File: config.mk
export PLATFORM = asap7
export DESIGN_NAME = fir_result_drain
export DESIGN_NICKNAME = d
export VERILOG_FILES = /design/src/rtl/fir_pkg.sv /design/src/rtl/fir_drain_fifo.sv /design/src/rtl/fir_result_drain.sv
export SDC_FILE = /design/constraint.sdc
export NUM_CORES = 1
export LEC_CHECK = 0
export BUFFER_PORTS_ARGS = -buffer_cell BUFx4_ASAP7_75t_R
export CAP_MARGIN = 20
export CORE_MARGIN = 0.75
export CORE_UTILIZATION = 50
export CORNER = TC
export DETAILED_ROUTE_END_ITERATION = 8
export HOLD_SLACK_MARGIN = 12.0
export PLACE_DENSITY = 0.68
export SLEW_MARGIN = 10
export SYNTH_ARGS = -nofsm -noshare
export SYNTH_HDL_FRONTEND = slang
export SYNTH_HIERARCHICAL = 1
export SYNTH_MINIMUM_KEEP_SIZE = 0
export SYNTH_SLANG_ARGS = --single-unit
File: constraint.sdc
# times in ps, capacitances in fF
create_clock -name clk -period 1210 [get_ports clk]
set_input_delay 242 -clock clk [delete_from_list [all_inputs] [get_ports clk]]
set_output_delay 242 -clock clk [all_outputs]
set_load 2 [all_outputs]
File: src/rtl/fir_pkg.sv
// +----------------------------------------------------------------------------+
// | fir_pkg                                                                    |
// | Shared widths and the scale/limit helper for the FIR result drain.         |
// | Optional macro: FIR_DRAIN_SAT_EN (clamp instead of wrap on overflow).      |
// | Revision: 1.0                                                              |
// +----------------------------------------------------------------------------+
`default_nettype none

package fir_pkg;

    localparam int ACC_W = 38;
    localparam int OUT_W = 16;

    typedef struct packed {
        logic [OUT_W-1:0] sample;
        logic             ovf;
    } sat_res_t;

    // r is the already rounded and shifted accumulator, sign-extended to ACC_W+1 bits.
    // It fits in OUT_W signed bits only if every bit from OUT_W-1 upwards is a sign copy.
    function automatic sat_res_t sat_trunc(input logic signed [ACC_W:0] r);
        logic [ACC_W-OUT_W+1:0] w_hi;
        sat_res_t               res;
        w_hi    = r[ACC_W:OUT_W-1];
        res.ovf = !((&w_hi) || !(|w_hi));
`ifdef FIR_DRAIN_SAT_EN
        if (res.ovf) begin
            res.sample = r[ACC_W] ? {1'b1, {(OUT_W-1){1'b0}}} : {1'b0, {(OUT_W-1){1'b1}}};
        end else begin
            res.sample = r[OUT_W-1:0];
        end
`else
        res.sample = r[OUT_W-1:0];
`endif
        return res;
    endfunction

endpackage

`default_nettype wire

File: src/rtl/fir_drain_fifo.sv
// +----------------------------------------------------------------------------+
// | fir_drain_fifo                                                             |
// | DEPTH x WIDTH synchronous FIFO with combinational head and occupancy count.|
// | Revision: 1.0                                                              |
// +----------------------------------------------------------------------------+
`default_nettype none

module fir_drain_fifo #(
    parameter int WIDTH = 16,
    parameter int DEPTH = 4
) (
    input  logic                       clk,
    input  logic                       rst,
    input  logic                       i_push,
    input  logic [WIDTH-1:0]           i_push_data,
    input  logic                       i_pop,
    output logic [WIDTH-1:0]           o_head,
    output logic [$clog2(DEPTH):0]     o_count,
    output logic                       o_full,
    output logic                       o_empty
);

    localparam int                 c_ptr_w = $clog2(DEPTH);
    localparam logic [c_ptr_w:0]   c_depth = (c_ptr_w + 1)'(DEPTH);

    logic [WIDTH-1:0]   r_mem [DEPTH];
    logic [c_ptr_w-1:0] r_wr_ptr;
    logic [c_ptr_w-1:0] r_rd_ptr;
    logic [c_ptr_w:0]   r_count;
    logic               w_do_push;
    logic               w_do_pop;

    assign o_full    = (r_count == c_depth);
    assign o_empty   = (r_count == '0);
    assign o_count   = r_count;
    assign o_head    = r_mem[r_rd_ptr];
    // A pop frees the head slot in the same cycle, so a push into a full FIFO is legal then.
    assign w_do_pop  = i_pop && !o_empty;
    assign w_do_push = i_push && (!o_full || w_do_pop);

    always_ff @(posedge clk or posedge rst) begin
        if (rst) begin
            for (int i = 0; i < DEPTH; i++) begin
                r_mem[i] <= '0;
            end
            r_wr_ptr <= '0;
            r_rd_ptr <= '0;
            r_count  <= '0;
        end else begin
            if (w_do_push) begin
                r_mem[r_wr_ptr] <= i_push_data;
                r_wr_ptr        <= r_wr_ptr + c_ptr_w'(1);
            end
            if (w_do_pop) begin
                r_rd_ptr <= r_rd_ptr + c_ptr_w'(1);
            end
            case ({w_do_push, w_do_pop})
                2'b10:   r_count <= r_count + (c_ptr_w + 1)'(1);
                2'b01:   r_count <= r_count - (c_ptr_w + 1)'(1);
                default: r_count <= r_count;
            endcase
        end
    end

endmodule

`default_nettype wire

File: src/rtl/fir_result_drain.sv
// +----------------------------------------------------------------------------+
// | fir_result_drain                                                           |
// | Rounds/scales FIR accumulator results to samples and streams them out via  |
// | a small FIFO with backpressure. Optional macro: FIR_DRAIN_SAT_EN.          |
// | Revision: 1.0                                                              |
// +----------------------------------------------------------------------------+
`default_nettype none

module fir_result_drain #(
    parameter int ACC_W = 38,
    parameter int OUT_W = 16,
    parameter int SHIFT = 15,
    parameter int DEPTH = 4
) (
    input  logic             clk,
    input  logic             rst,
    input  logic             in_valid,
    input  logic [ACC_W-1:0] in_acc,
    output logic             in_ready,
    output logic             out_valid,
    output logic [OUT_W-1:0] out_data,
    input  logic             out_ready,
    input  logic             clear_ovf,
    output logic             ovf,
    output logic [15:0]      out_count
);

    // ACC_W/OUT_W must match the fir_pkg constants used by sat_trunc.
    import fir_pkg::*;

    localparam int                    c_cnt_w = $clog2(DEPTH) + 1;
    localparam logic signed [ACC_W:0] c_round = {{ACC_W{1'b0}}, 1'b1} << (SHIFT - 1);

    logic signed [ACC_W:0] w_sum;
    logic signed [ACC_W:0] w_r;
    sat_res_t              w_res;
    logic                  w_accept;
    logic                  w_pop;
    logic [c_cnt_w-1:0]    w_fifo_count;
    logic [c_cnt_w:0]      w_occupancy;
    logic                  w_fifo_full;
    logic                  w_fifo_empty;

    logic                  r_stage_valid;
    logic [OUT_W-1:0]      r_stage_data;
    logic                  r_ovf;
    logic [15:0]           r_out_count;

    // One extra bit of headroom keeps the rounding add from overflowing.
    assign w_sum = $signed({in_acc[ACC_W-1], in_acc}) + c_round;
    assign w_r   = w_sum >>> SHIFT;
    assign w_res = sat_trunc(w_r);

    // Counting the in-flight stage entry guarantees every accepted value a FIFO slot.
    assign w_occupancy = {1'b0, w_fifo_count} + {{c_cnt_w{1'b0}}, r_stage_valid};
    assign in_ready    = !w_fifo_full && (w_occupancy < (c_cnt_w + 1)'(DEPTH));
    assign w_accept    = in_valid && in_ready;
    assign out_valid   = !w_fifo_empty;
    assign w_pop       = out_valid && out_ready;
    assign ovf         = r_ovf;
    assign out_count   = r_out_count;

    always_ff @(posedge clk or posedge rst) begin
        if (rst) begin
            r_stage_valid <= 1'b0;
            r_stage_data  <= '0;
            r_ovf         <= 1'b0;
            r_out_count   <= '0;
        end else begin
            r_stage_valid <= w_accept;
            if (w_accept) begin
                r_stage_data <= w_res.sample;
            end
            if (w_accept && w_res.ovf) begin
                r_ovf <= 1'b1;
            end else if (clear_ovf) begin
                r_ovf <= 1'b0;
            end
            if (w_pop) begin
                r_out_count <= r_out_count + 16'd1;
            end
        end
    end

    fir_drain_fifo #(
        .WIDTH (OUT_W),
        .DEPTH (DEPTH)
    ) u_fifo (
        .clk         (clk),
        .rst         (rst),
        .i_push      (r_stage_valid),
        .i_push_data (r_stage_data),
        .i_pop       (w_pop),
        .o_head      (out_data),
        .o_count     (w_fifo_count),
        .o_full      (w_fifo_full),
        .o_empty     (w_fifo_empty)
    );

endmodule

`default_nettype wire
==> run metrics, run 1 <==
result of the run complete, no violations; longest individual stage delay on the worst path between 100 and 150 ps; peak clock frequency supported by timing around 1.5 GHz; Tcrit/Tclk final between 50% and 60%; Detailed Route Iter0 Violations 134; total via count after detailed routing 5916; fraction of registers with async set or reset after synthesis 100%; number of synthesized register bits around 110; unrepaired setup endpoints after global routing no; DPL Wire Length 1.07 mm; DIE AREA 214 µm²; Chip Height 14.6 µm; Cells after Synth about 630; remaining number of nets flagged by the antenna check after routing 0; clock latency on the worst-skew pair 68 ps; share of the synthesized area in the top cell type ~46%; Final nets 816; worst-path maximum fanout 17; Least-Margin Pin Slew 222 ps; global-route wire length before repair 2.60 mm; clock root buffer master BUFx4; DR WL M3 794 µm; layout cell share with drive strength beyond 1 31.7%; register area about 40 µm²; CP Class register to output port; initial core utilization 50.8%; number of maximum-capacitance constraint violations 0; final routed wirelength across all metal layers roughly 1.6 mm; Num CTS Buffers 9; max-slew violation count 0; Worst Clk Skew 5.45 ps; CTS sink count 105; Cell Chain, Critical Path INVx1, OA211x2, AO21x1, BUFx4; required time of the critical path 968 ps; Clock H-tree levels 3; Overall Global Routing Usage 9.42%; routability-driven placement congestion ratio 0.556; ys flop type DFFASRHQNx1; cell count after placement between 800 and 900; Critical-path top delay cell DFFASRHQNx1; number of hold violations in the final report 0; hold crit path type register to register; Worst Slack Setup Final roughly 550 ps; Top-Level Pins 78; Clock Pin Slew Worst Setup and Hold Paths about 32 ps; number of buffer cells added on primary ports 63; pre-CTS setup slack ~630 ps; count of final setup violators 0; cell types with the highest counts after synthesis INVx1 (106), DFFASRHQNx1 (105), OA21x2 (83); share of synthesized area occupied by flip-flops and latches between 40% and 50%; pin count of the biggest net entering global routing 72; cell family with most CP delay flip-flops; worst r2r path cells 8; crit path time final about 660 ps; number of global-route vias before repair around 5500; Warnings, synthesis 33; Post-Syn Area 86.4 µm²; sum of buffers and inverters on the critical path 2; WL/cell ~1.8 µm; cell count of the worst hold path 1; die width between 10 and 15 µm; Routed M4 length 144 µm; total area of multi-input combinational cells 38.4 µm²; count of filler cells inserted in the layout between 900 and 1000; detailed-routing iteration count for the pre-antenna-repair pass 3; leading post-synthesis cells by cell area DFFASRHQNx1 (46%), OA21x2 (9.8%), AO21x1 (7.5%); synthesis-to-finish area growth 14.7%; count of distinct cell types in the synthesized netlist 33; cell type with the largest total area after synthesis DFFASRHQNx1; detailed-route vias per instance approximately 6.8; number of buffers on the longest clock path 2; critical path launch point type register; nature of the critical path endpoint output port; power per standard cell area between 5000 and 6000 nW/µm²; total leakage power 65.0 nW; mean instance size in the synthesized netlist around 0.14 µm²; Worst path depth 4; post-route cell area between 90 and 100 µm²; most frequently used cell type in the post-synthesis netlist INVx1; area post-placement 97.5 µm²; number of hold-repair buffers added at the cts stage 0; Worst EP arrival 419 ps; buffers inserted during post-CTS setup optimization 0; total number of placement rows 48; Slew Limit Headroom between 30 and 40%; standard cell core area 170 µm²; clock tree from TritonCTS done; count of non-filler cells in the finished layout 874; peak ir drop on the vdd network between 1 and 1.5 mV; length of routed wiring on M2 628 µm; post-route setup TNS 0 ps; post-cts gate resize count 0; global route total overflow 0; Post-route DRC 0; number of inserted diodes 0
==> sequential cells by signal, summed over array words and instances (netlist names) <==
register,count
u_fifo/r_wr_ptr,2
u_fifo/r_rd_ptr,2
ovf,1
u_fifo/o_count,3
u_fifo/r_mem,64
r_stage_data,16
r_stage_valid,1
out_count,16
==> layout make-up <==
| type | instances | share of cell area [%] |
|---|---|---|
| repair buffers | 68 | 6.93 |
| clock inverters | 6 | 0.515 |
| multi-input cells | 373 | 38.8 |
| clock buffers | 10 | 1.10 |
| well taps | 96 | 2.82 |
| flip-flops and latches | 105 | 40.2 |
| inverters | 111 | 5.05 |
| tie cells | 105 | 4.63 |
==> metrics by stage <==
step                util [%]  hold slack [ps]  power (W)
finish                  58.3             63.8   0.000568
global route            58.3             66.6   0.000589
CTS                     58.3             64.3   0.000570
detailed placement      57.3             66.0   0.000518
global placement        57.3             64.7   0.000514
floorplan                  -             56.0   0.000458
==> layout by cell type (no fill, tap or decap), types with 2 or more instances in the layout <==
master | Yosys | routed
NOR2x2 | 2 | 2
OR3x1 | 42 | 42
OR3x2 | 2 | 2
INVx2 | 2 | 3
BUFx3 | 10 | 5
XNOR2x2 | 26 | 26
OA211x2 | 17 | 17
AND3x1 | 18 | 18
BUFx4 | 0 | 72
OR2x2 | 3 | 3
XOR2x2 | 11 | 11
OAI21x1 | 7 | 7
AO32x1 | 2 | 2
DFFASRHQNx1 | 105 | 105
AOI21x1 | 4 | 4
AND2x2 | 10 | 10
INVx3 | 2 | 4
TIEHIx1 | 2 | 105
OA21x2 | 83 | 83
OR5x1 | 5 | 5
NAND2x2 | 2 | 2
AND4x1 | 10 | 10
NAND2x1 | 22 | 22
INVx1 | 106 | 105
AO21x1 | 74 | 74
OR4x1 | 3 | 3
INVx4 | 1 | 4
NOR2x1 | 24 | 24
AND5x1 | 3 | 3
==> cells by family after synthesis <==
family / Yosys count / share of synthesized area [%]
AO/OA/AOI/OAI: 187 / 21.4
XOR/XNOR: 37 / 6.87
flip-flops: 105 / 46.1
AND/OR/NAND/NOR: 149 / 16.3
buffers and inverters: 145 / 9.32
other: 2 / 0.101
==> where the power goes <==
group          switching (W)  internal [W]  total [W]
clock network      0.0000352     0.0000187  0.0000539
registers          0.0000313      0.000175   0.000207
logic               0.000144      0.000164   0.000308
total               0.000210      0.000358   0.000568
==> metal layers <==
| metal | part of all wire (%) | track usage [%] | up-vias |
|---|---|---|---|
| M2 | 39 | 22.4 | 3301 |
| M1 | - | - | 2247 |
| M7 | 0 | 0 | - |
| M3 | 50 | 19.1 | 328 |
| M6 | 0 | 0 | 0 |
| M4 | 9.0 | 2.24 | 40 |
| M5 | 1.9 | 2.42 | 0 |
==> path summary, 6_finish.rpt <==
path | from | end | slack, ps
min reg2reg | r_stage_data[3]$_DFFE_PP0P_ | r_stage_data[3]$_DFFE_PP0P_ | 64
max reg2reg | u_fifo/o_count[0]$_DFFE_PP0P_ | u_fifo/r_mem[4]$_DFFE_PP0P_ | 785
min in group asynchronous | rst | out_count[1]$_DFFE_PP0P_ | 209
max | u_fifo/r_rd_ptr[1]$_DFFE_PP0P_ | out_data[0] | 549
max in group asynchronous | rst | u_fifo/r_mem[62]$_DFFE_PP0P_ | 916
min | r_stage_data[3]$_DFFE_PP0P_ | r_stage_data[3]$_DFFE_PP0P_ | 64
No activity file was read; power rests on OpenSTA's default activity.
==> inputs of run 2 (changes only) <==
Clock period 1210 ps to 660 ps, I/O delays scaled along.
==> run 2 against run 1 <==
Effect of this change: flip-flop and latch count did not move; clock-buffer cell count rose by 4; global-route usage rose by 0.41 points; die area did not move; sequential power rose by 83%; clock skew fell by 0.31 ps; sequential share of layout area fell by 0.18 points; non-clock buffer count did not move; combinational power rose by 83%; hold slack improved by 0.42 ps; critical path type unchanged; critical endpoint is now out_data[8].
==> run metrics, run 2 (synthesis results as in run 1) <==
result of the run complete, no violations; buffers inserted during post-CTS setup optimization 0 (unchanged); clock tree from TritonCTS done; nature of the critical path endpoint output port; crit path time final 548 ps; number of buffers on the longest clock path 2 (unchanged); Min Hold Slack 64.2 ps (+0.416 ps); start of the worst register-to-register path u_fifo/o_count[0]$_DFFE_PP0P_; detailed-route vias per instance 6.84 (+1.0%); peak clock frequency supported by timing 1.82 GHz; worst-path maximum fanout 17 (unchanged); clock root buffer master BUFx4; switching pwr 0.000383 W (+82%); count of non-filler cells in the finished layout 874 (unchanged); CTS sink count 105 (unchanged); CP Class register to output port; setup slack, reg-to-reg 215 ps (-570 ps); number of global-route vias before repair 5611 (+1.9%); detailed-routing iteration count for the pre-antenna-repair pass 4 (+1); unrepaired setup endpoints after global routing no; layout cell share with drive strength beyond 1 31.7% (unchanged); Num CTS Buffers 9 (unchanged); total number of placement rows 48 (unchanged); power per standard cell area 10600 nW/µm² (+86%); number of maximum-capacitance constraint violations 0 (unchanged); cell count after placement 858 (unchanged); count of final setup violators 0 (unchanged); Tcrit/Tclk final just over 80%; largest register by flop count u_fifo/r_mem; number of hold-repair buffers added at the cts stage 0 (unchanged); global route total overflow 0 (unchanged); Slew Limit Headroom 26.0% (-4.6 points); max-slew violation count 0 (unchanged); global-route wire length before repair 2.71 mm (+4.2%); fraction of power consumed by combinational cells 53.2% (-1.0 points); standard cell core area 170 µm² (unchanged); internal power 0.000677 W (+89%); switching power as a share of total power 36.2% (-0.86 points); share of total power in the clock network 11.0% (+1.5 points); number of inserted diodes 0 (unchanged); pin count of the biggest net entering global routing 67 (-6.9%); DPL Wire Length 1.12 mm (+3.9%); number of buffer cells added on primary ports 63 (unchanged); worst hold start r_stage_data[1]$_DFFE_PP0P_; launch point of the critical path u_fifo/r_rd_ptr[1]$_DFFE_PP0P_; die width 14.6 µm (unchanged); clock latency on the worst-skew pair 67 ps (about the same); hold crit path type register to register; Top-Level Pins 78 (unchanged); Least-Margin Pin Slew 237 ps (+14.7 ps); DIE AREA 214 µm² (unchanged); WL/cell 1.87 µm (+2.2%); Worst Clk Skew 5.14 ps (-0.311 ps); total leakage power 65.7 nW (+1.2%); flip-flop count of the largest register, all copies and words added 64 (unchanged); Final nets 816 (unchanged); synthesis-to-finish area growth 15.3%; initial core utilization 50.8% (unchanged); Clock Pin Slew Worst Setup and Hold Paths 29 ps (-3 ps); commonest non-fill, non-tap cells in the layout INVx1 (105), DFFASRHQNx1 (105), TIEHIx1 (105); required time of the critical path 528 ps (-440 ps); critical path launch point type register; Worst EP arrival 416 ps (-2 ps); Overall Global Routing Usage 9.83% (+0.41 points); final routed wirelength across all metal layers 1.63 mm (+2.2%); peak ir drop on the vdd network 2.43 mV (+75%); proportion of power drawn by flip-flops and latches 35.7% (-0.7 points); Chip Height 14.6 µm (unchanged); post-cts gate resize count 0 (unchanged); number of hold violations in the final report 0 (unchanged); post-route setup TNS 0 ps (unchanged); Post-route DRC 0 (unchanged); total via count after detailed routing 5975 (+1.0%); Clock H-tree levels 3 (unchanged); Detailed Route Iter0 Violations 150 (+12%); remaining number of nets flagged by the antenna check after routing 0 (unchanged); routability-driven placement congestion ratio 0.539 (-3.1%)
run 2: cell type report:
class,count,area (µm²)
clock buffer,14,1.88
timing repair buffer,68,6.87
tap,96,2.80
fill,936,70.5
inverter,111,5.00
tie,105,4.59
clock inverter,2,0.175
multi-input combinational,373,38.4
sequential,105,39.8
run 2: critical path, cell delays in order (launching register included):
cell and delay (ps):
DFFASRHQNx1 123, INVx1 91, OA211x2 72, AO21x1 26, BUFx4 29
run 2: power by group through the flow:
stage	Clock, W	Combinational, W	Sequential (W)
2_1_floorplan	0	0.000465	0.000374
3_3_place_gp	0	0.000558	0.000384
4_1_cts	0.000118	0.000566	0.000379
5_1_grt	0.000123	0.000593	0.000385
3_5_place_dp	0	0.000564	0.000386
6_report	0.000117	0.000564	0.000379
run 2: worst paths after layout:
kind | end | cells past startpoint
max | out_data[8] | 4
min | r_stage_data[1]$_DFFE_PP0P_ | 1
max reg2reg | u_fifo/r_mem[16]$_DFFE_PP0P_ | 7
min reg2reg | r_stage_data[1]$_DFFE_PP0P_ | 1
max in group asynchronous | u_fifo/r_mem[57]$_DFFE_PP0P_ | 3
min in group asynchronous | out_count[1]$_DFFE_PP0P_ | 3
run 2: layer usage:
layer	routed length (µm)	vias to the layer above	GRT usage, %
M1	-	2247	-
M3	831	353	20.2
M6	0	0	0
M5	33	0	2.44
M4	140	41	2.62
M7	0	-	0
M2	628	3334	22.8
run 2: per-stage QoR:
step	setup slack, ps	total power, W	util [%]	cell area [µm²]
global placement	192	0.000942	57.3	97.5
floorplan	241	0.000839	-	90.9
detailed placement	193	0.000949	57.3	97.5
global route	93.7	0.00110	58.5	99.6
finish	112	0.00106	58.5	99.6
CTS	115	0.00106	58.5	99.6
==> inputs of run 3 (changes only) <==
Settings changed: ABC_AREA set to 1, PLACE_DENSITY 0.68 to 0.7.
Clock period 660 ps to 500 ps, I/O delays scaled along.
==> run 3 against run 2 <==
Effect of this change: clock skew barely moved; total power up 22%; critical path depth up 2; area after synthesis is 3.3% higher; clock power grew 10%; combinational power rose by 19%; critical endpoint is now out_data[15]; highest routed layer unchanged.
==> run metrics, run 3 <==
result of the run complete, no violations; switching pwr 0.000491 W (+28%); hold crit path type register to register; Cells after Synth 628 (+0.48%); pin count of the biggest net entering global routing 72 (+7.5%); number of maximum-capacitance constraint violations 0 (unchanged); share of the synthesized area in the top cell type 44.6% (-1.5 points); cell types with the highest counts after synthesis NOR2x1 (113), DFFASRHQNx1 (105), AO21x1 (104); number of global-route vias before repair 5550 (-1.1%); Least-Margin Pin Slew 225 ps (-11.5 ps); number of buffer cells added on primary ports 63 (unchanged); share of synthesized area occupied by flip-flops and latches 44.6% (-1.5 points); commonest non-fill, non-tap cells in the layout NOR2x1 (113), DFFASRHQNx1 (105), TIEHIx1 (105); Tcrit/Tclk final 84.7%; Clock H-tree levels 3 (unchanged); DIE AREA 221 µm² (+2.9%); setup slack, reg-to-reg 90 ps (-126 ps); fraction of registers with async set or reset after synthesis 100% (unchanged); detailed-route vias per instance 6.33 (-7.5%); layout cell share with drive strength beyond 1 24.1% (-7.6 points); length of routed wiring on M2 587 µm (-6.5%); internal power 0.000799 W (+18%); start of the worst register-to-register path u_fifo/o_count[2]$_DFFE_PP0P_; clock tree from TritonCTS done; WL/cell 1.69 µm (-9.4%); mean instance size in the synthesized netlist 0.142 µm² (+2.8%); Warnings, synthesis 33 (unchanged); routability-driven placement congestion ratio 0.514 (-4.6%); peak ir drop on the vdd network 3.72 mV (+54%); Num CTS Buffers 9 (unchanged); DR WL M3 766 µm (-7.8%); initial core utilization 50.5% (-0.25 points); Post-route DRC 0 (unchanged); number of buffers on the longest clock path 2 (unchanged); Min Hold Slack 56.4 ps (-7.73 ps); Slew Limit Headroom 29.6% (+3.6 points); most common cell after layout, fill and taps aside NOR2x1; global route total overflow 0 (unchanged); post-cts gate resize count 0 (unchanged); total leakage power 64.3 nW (-2.2%); Top-Level Pins 78 (unchanged); worst r2r path cells 10 (+3); power per standard cell area 12600 nW/µm² (+19%); worst-path maximum fanout 18 (+1); cell type with the largest total area after synthesis DFFASRHQNx1; number of hold violations in the final report 0 (unchanged); post-route setup TNS 0 ps (unchanged); die width 14.9 µm (+1.4%); worst setup path end out_data[15]; largest register by flop count u_fifo/r_mem; clock latency on the worst-skew pair 66 ps (about the same); detailed-routing iteration count for the pre-antenna-repair pass 4 (unchanged); utilization after layout 57.9% (-0.66 points); standard cell core area 176 µm² (+3.8%); count of distinct cell types in the synthesized netlist 32 (-3.0%); most frequently used cell type in the post-synthesis netlist NOR2x1; Routed M4 length 118 µm (-16%); remaining number of nets flagged by the antenna check after routing 0 (unchanged); leading post-synthesis cells by cell area DFFASRHQNx1 (45%), NOR2x1 (11%), AO21x1 (10%); DPL Wire Length 1.09 mm (-2.6%); Worst Clk Skew 5.17 ps (+0.0332 ps); ys flop type DFFASRHQNx1; critical path launch point type register; launch point of the critical path u_fifo/r_rd_ptr[1]$_DFFE_PP0P_; final routed wirelength across all metal layers 1.51 mm (-7.8%); flip-flop count of the largest register, all copies and words added 64 (unchanged); number of inserted diodes 0 (unchanged); global-route wire length before repair 2.58 mm (-4.7%); Chip Height 14.9 µm (+1.4%); total number of placement rows 49 (+2.1%); required time of the critical path 400 ps (-128 ps); total via count after detailed routing 5624 (-5.9%); clock root buffer master BUFx4; count of final setup violators 0 (unchanged); share of total power in the clock network 10.0% (-1.0 points); Worst EP arrival 324 ps (-93 ps); CP Class register to output port; number of synthesized register bits 105 (unchanged); number of hold-repair buffers added at the cts stage 0 (unchanged); max-slew violation count 0 (unchanged); buffers inserted during post-CTS setup optimization 0 (unchanged); CTS sink count 105 (unchanged); Detailed Route Iter0 Violations 68 (-55%); Overall Global Routing Usage 8.72% (-1.1 points); peak clock frequency supported by timing 2.36 GHz; crit path time final 424 ps; fraction of power consumed by combinational cells 52.0% (-1.2 points); endpoint of the worst-slack reg-to-reg timing path u_fifo/r_mem[19]$_DFFE_PP0P_; unrepaired setup endpoints after global routing no; Post-Syn Area 89.2 µm² (+3.3%); Clock Pin Slew Worst Setup and Hold Paths 29 ps (about the same); switching power as a share of total power 38.1% (+1.9 points); Final nets 829 (+1.6%); synthesis-to-finish area growth 14.5%; nature of the critical path endpoint output port; proportion of power drawn by flip-flops and latches 38.0% (+2.3 points)
-- run 3: cell count changes after synthesis, moves of 10 or more --
cell     delta
AO21x1     +30
AO21x2     +34
AOI21x1    +10
INVx1      -47
NAND2x1    +35
NOR2x1     +89
OA211x2    -17
OA21x2     -79
OR3x1      -37
XNOR2x2    -25
XOR2x2     +11
-- run 3: how the worst min path moves through the flow --
| stage | start | to | slack (ps) | depth (start not counted) |
|---|---|---|---|---|
| after global placement | out_count[7]$_DFFE_PP0P_ | out_count[7]$_DFFE_PP0P_ | 58 | 1 |
| final | r_stage_data[6]$_DFFE_PP0P_ | r_stage_data[6]$_DFFE_PP0P_ | 56 | 1 |
| after detailed placement | r_stage_data[6]$_DFFE_PP0P_ | r_stage_data[6]$_DFFE_PP0P_ | 59 | 1 |
| after floorplan | r_stage_data[6]$_DFFE_PP0P_ | r_stage_data[6]$_DFFE_PP0P_ | 55 | 1 |
| after global routing | clear_ovf | ovf$_DFFE_PP0P_ | 54 | 3 |
| after CTS | r_stage_data[6]$_DFFE_PP0P_ | r_stage_data[6]$_DFFE_PP0P_ | 57 | 1 |
-- run 3: layer usage --
| layer | part of all wire (%) | vias up | track usage [%] |
|---|---|---|---|
| M1 | - | 2217 | - |
| M2 | 39 | 3098 | 19.7 |
| M3 | 51 | 269 | 18.2 |
| M4 | 7.8 | 40 | 2.28 |
| M5 | 2.3 | 0 | 2.31 |
| M6 | 0 | 0 | 0 |
| M7 | 0 | - | 0 |
-- run 3: final cells by class --
type                       count  area (µm²)
fill                         954        74.3
multi-input combinational    435        43.7
sequential                   105        39.8
timing repair buffer          68        6.87
tie                          105        4.59
tap                           98        2.86
inverter                      62        2.77
clock buffer                  12        1.27
clock inverter                 4       0.321
-- run 3: stage by stage --
step | instance area (µm²) | instances | worst slack (ps) | total power [W]
after floorplan | 93.7 | 731 | 139 | 0.00105
after global placement | 101 | 873 | 113 | 0.00116
after detailed placement | 101 | 873 | 109 | 0.00117
after CTS | 102 | 889 | 75.4 | 0.00130
after global routing | 102 | 889 | 60.0 | 0.00134
final | 102 | 889 | 76.5 | 0.00129
-- run 3: cell families (layout without fill, tap and decap cells) --
family / Yosys count / after routing / share of synthesized area (%)
and+or+nand+nor: 244 / 244 / 26.8
other: 2 / 105 / 0.0981
buffers and inverters: 86 / 146 / 6.33
DFF: 105 / 105 / 44.6
xor gates and xnor gates: 23 / 23 / 4.14
AOI/OAI and AO/OA: 168 / 168 / 18.0
-- run 3: critical path, stage by stage, from the launching register on --
cell and delay, ps:
DFFASRHQNx1 63, INVx1 46, BUFx3 50, AO21x1 31, AO21x1 23, NAND2x1 11
BUFx4 26
-- run 3: power groups by stage --
stage,Clock [W],Sequential (W),Combinational (W)
finish,0.000129,0.000490,0.000670
global route,0.000139,0.000498,0.000708
CTS,0.000131,0.000491,0.000675
detailed placement,0,0.000498,0.000673
global placement,0,0.000496,0.000666
floorplan,0,0.000488,0.000558
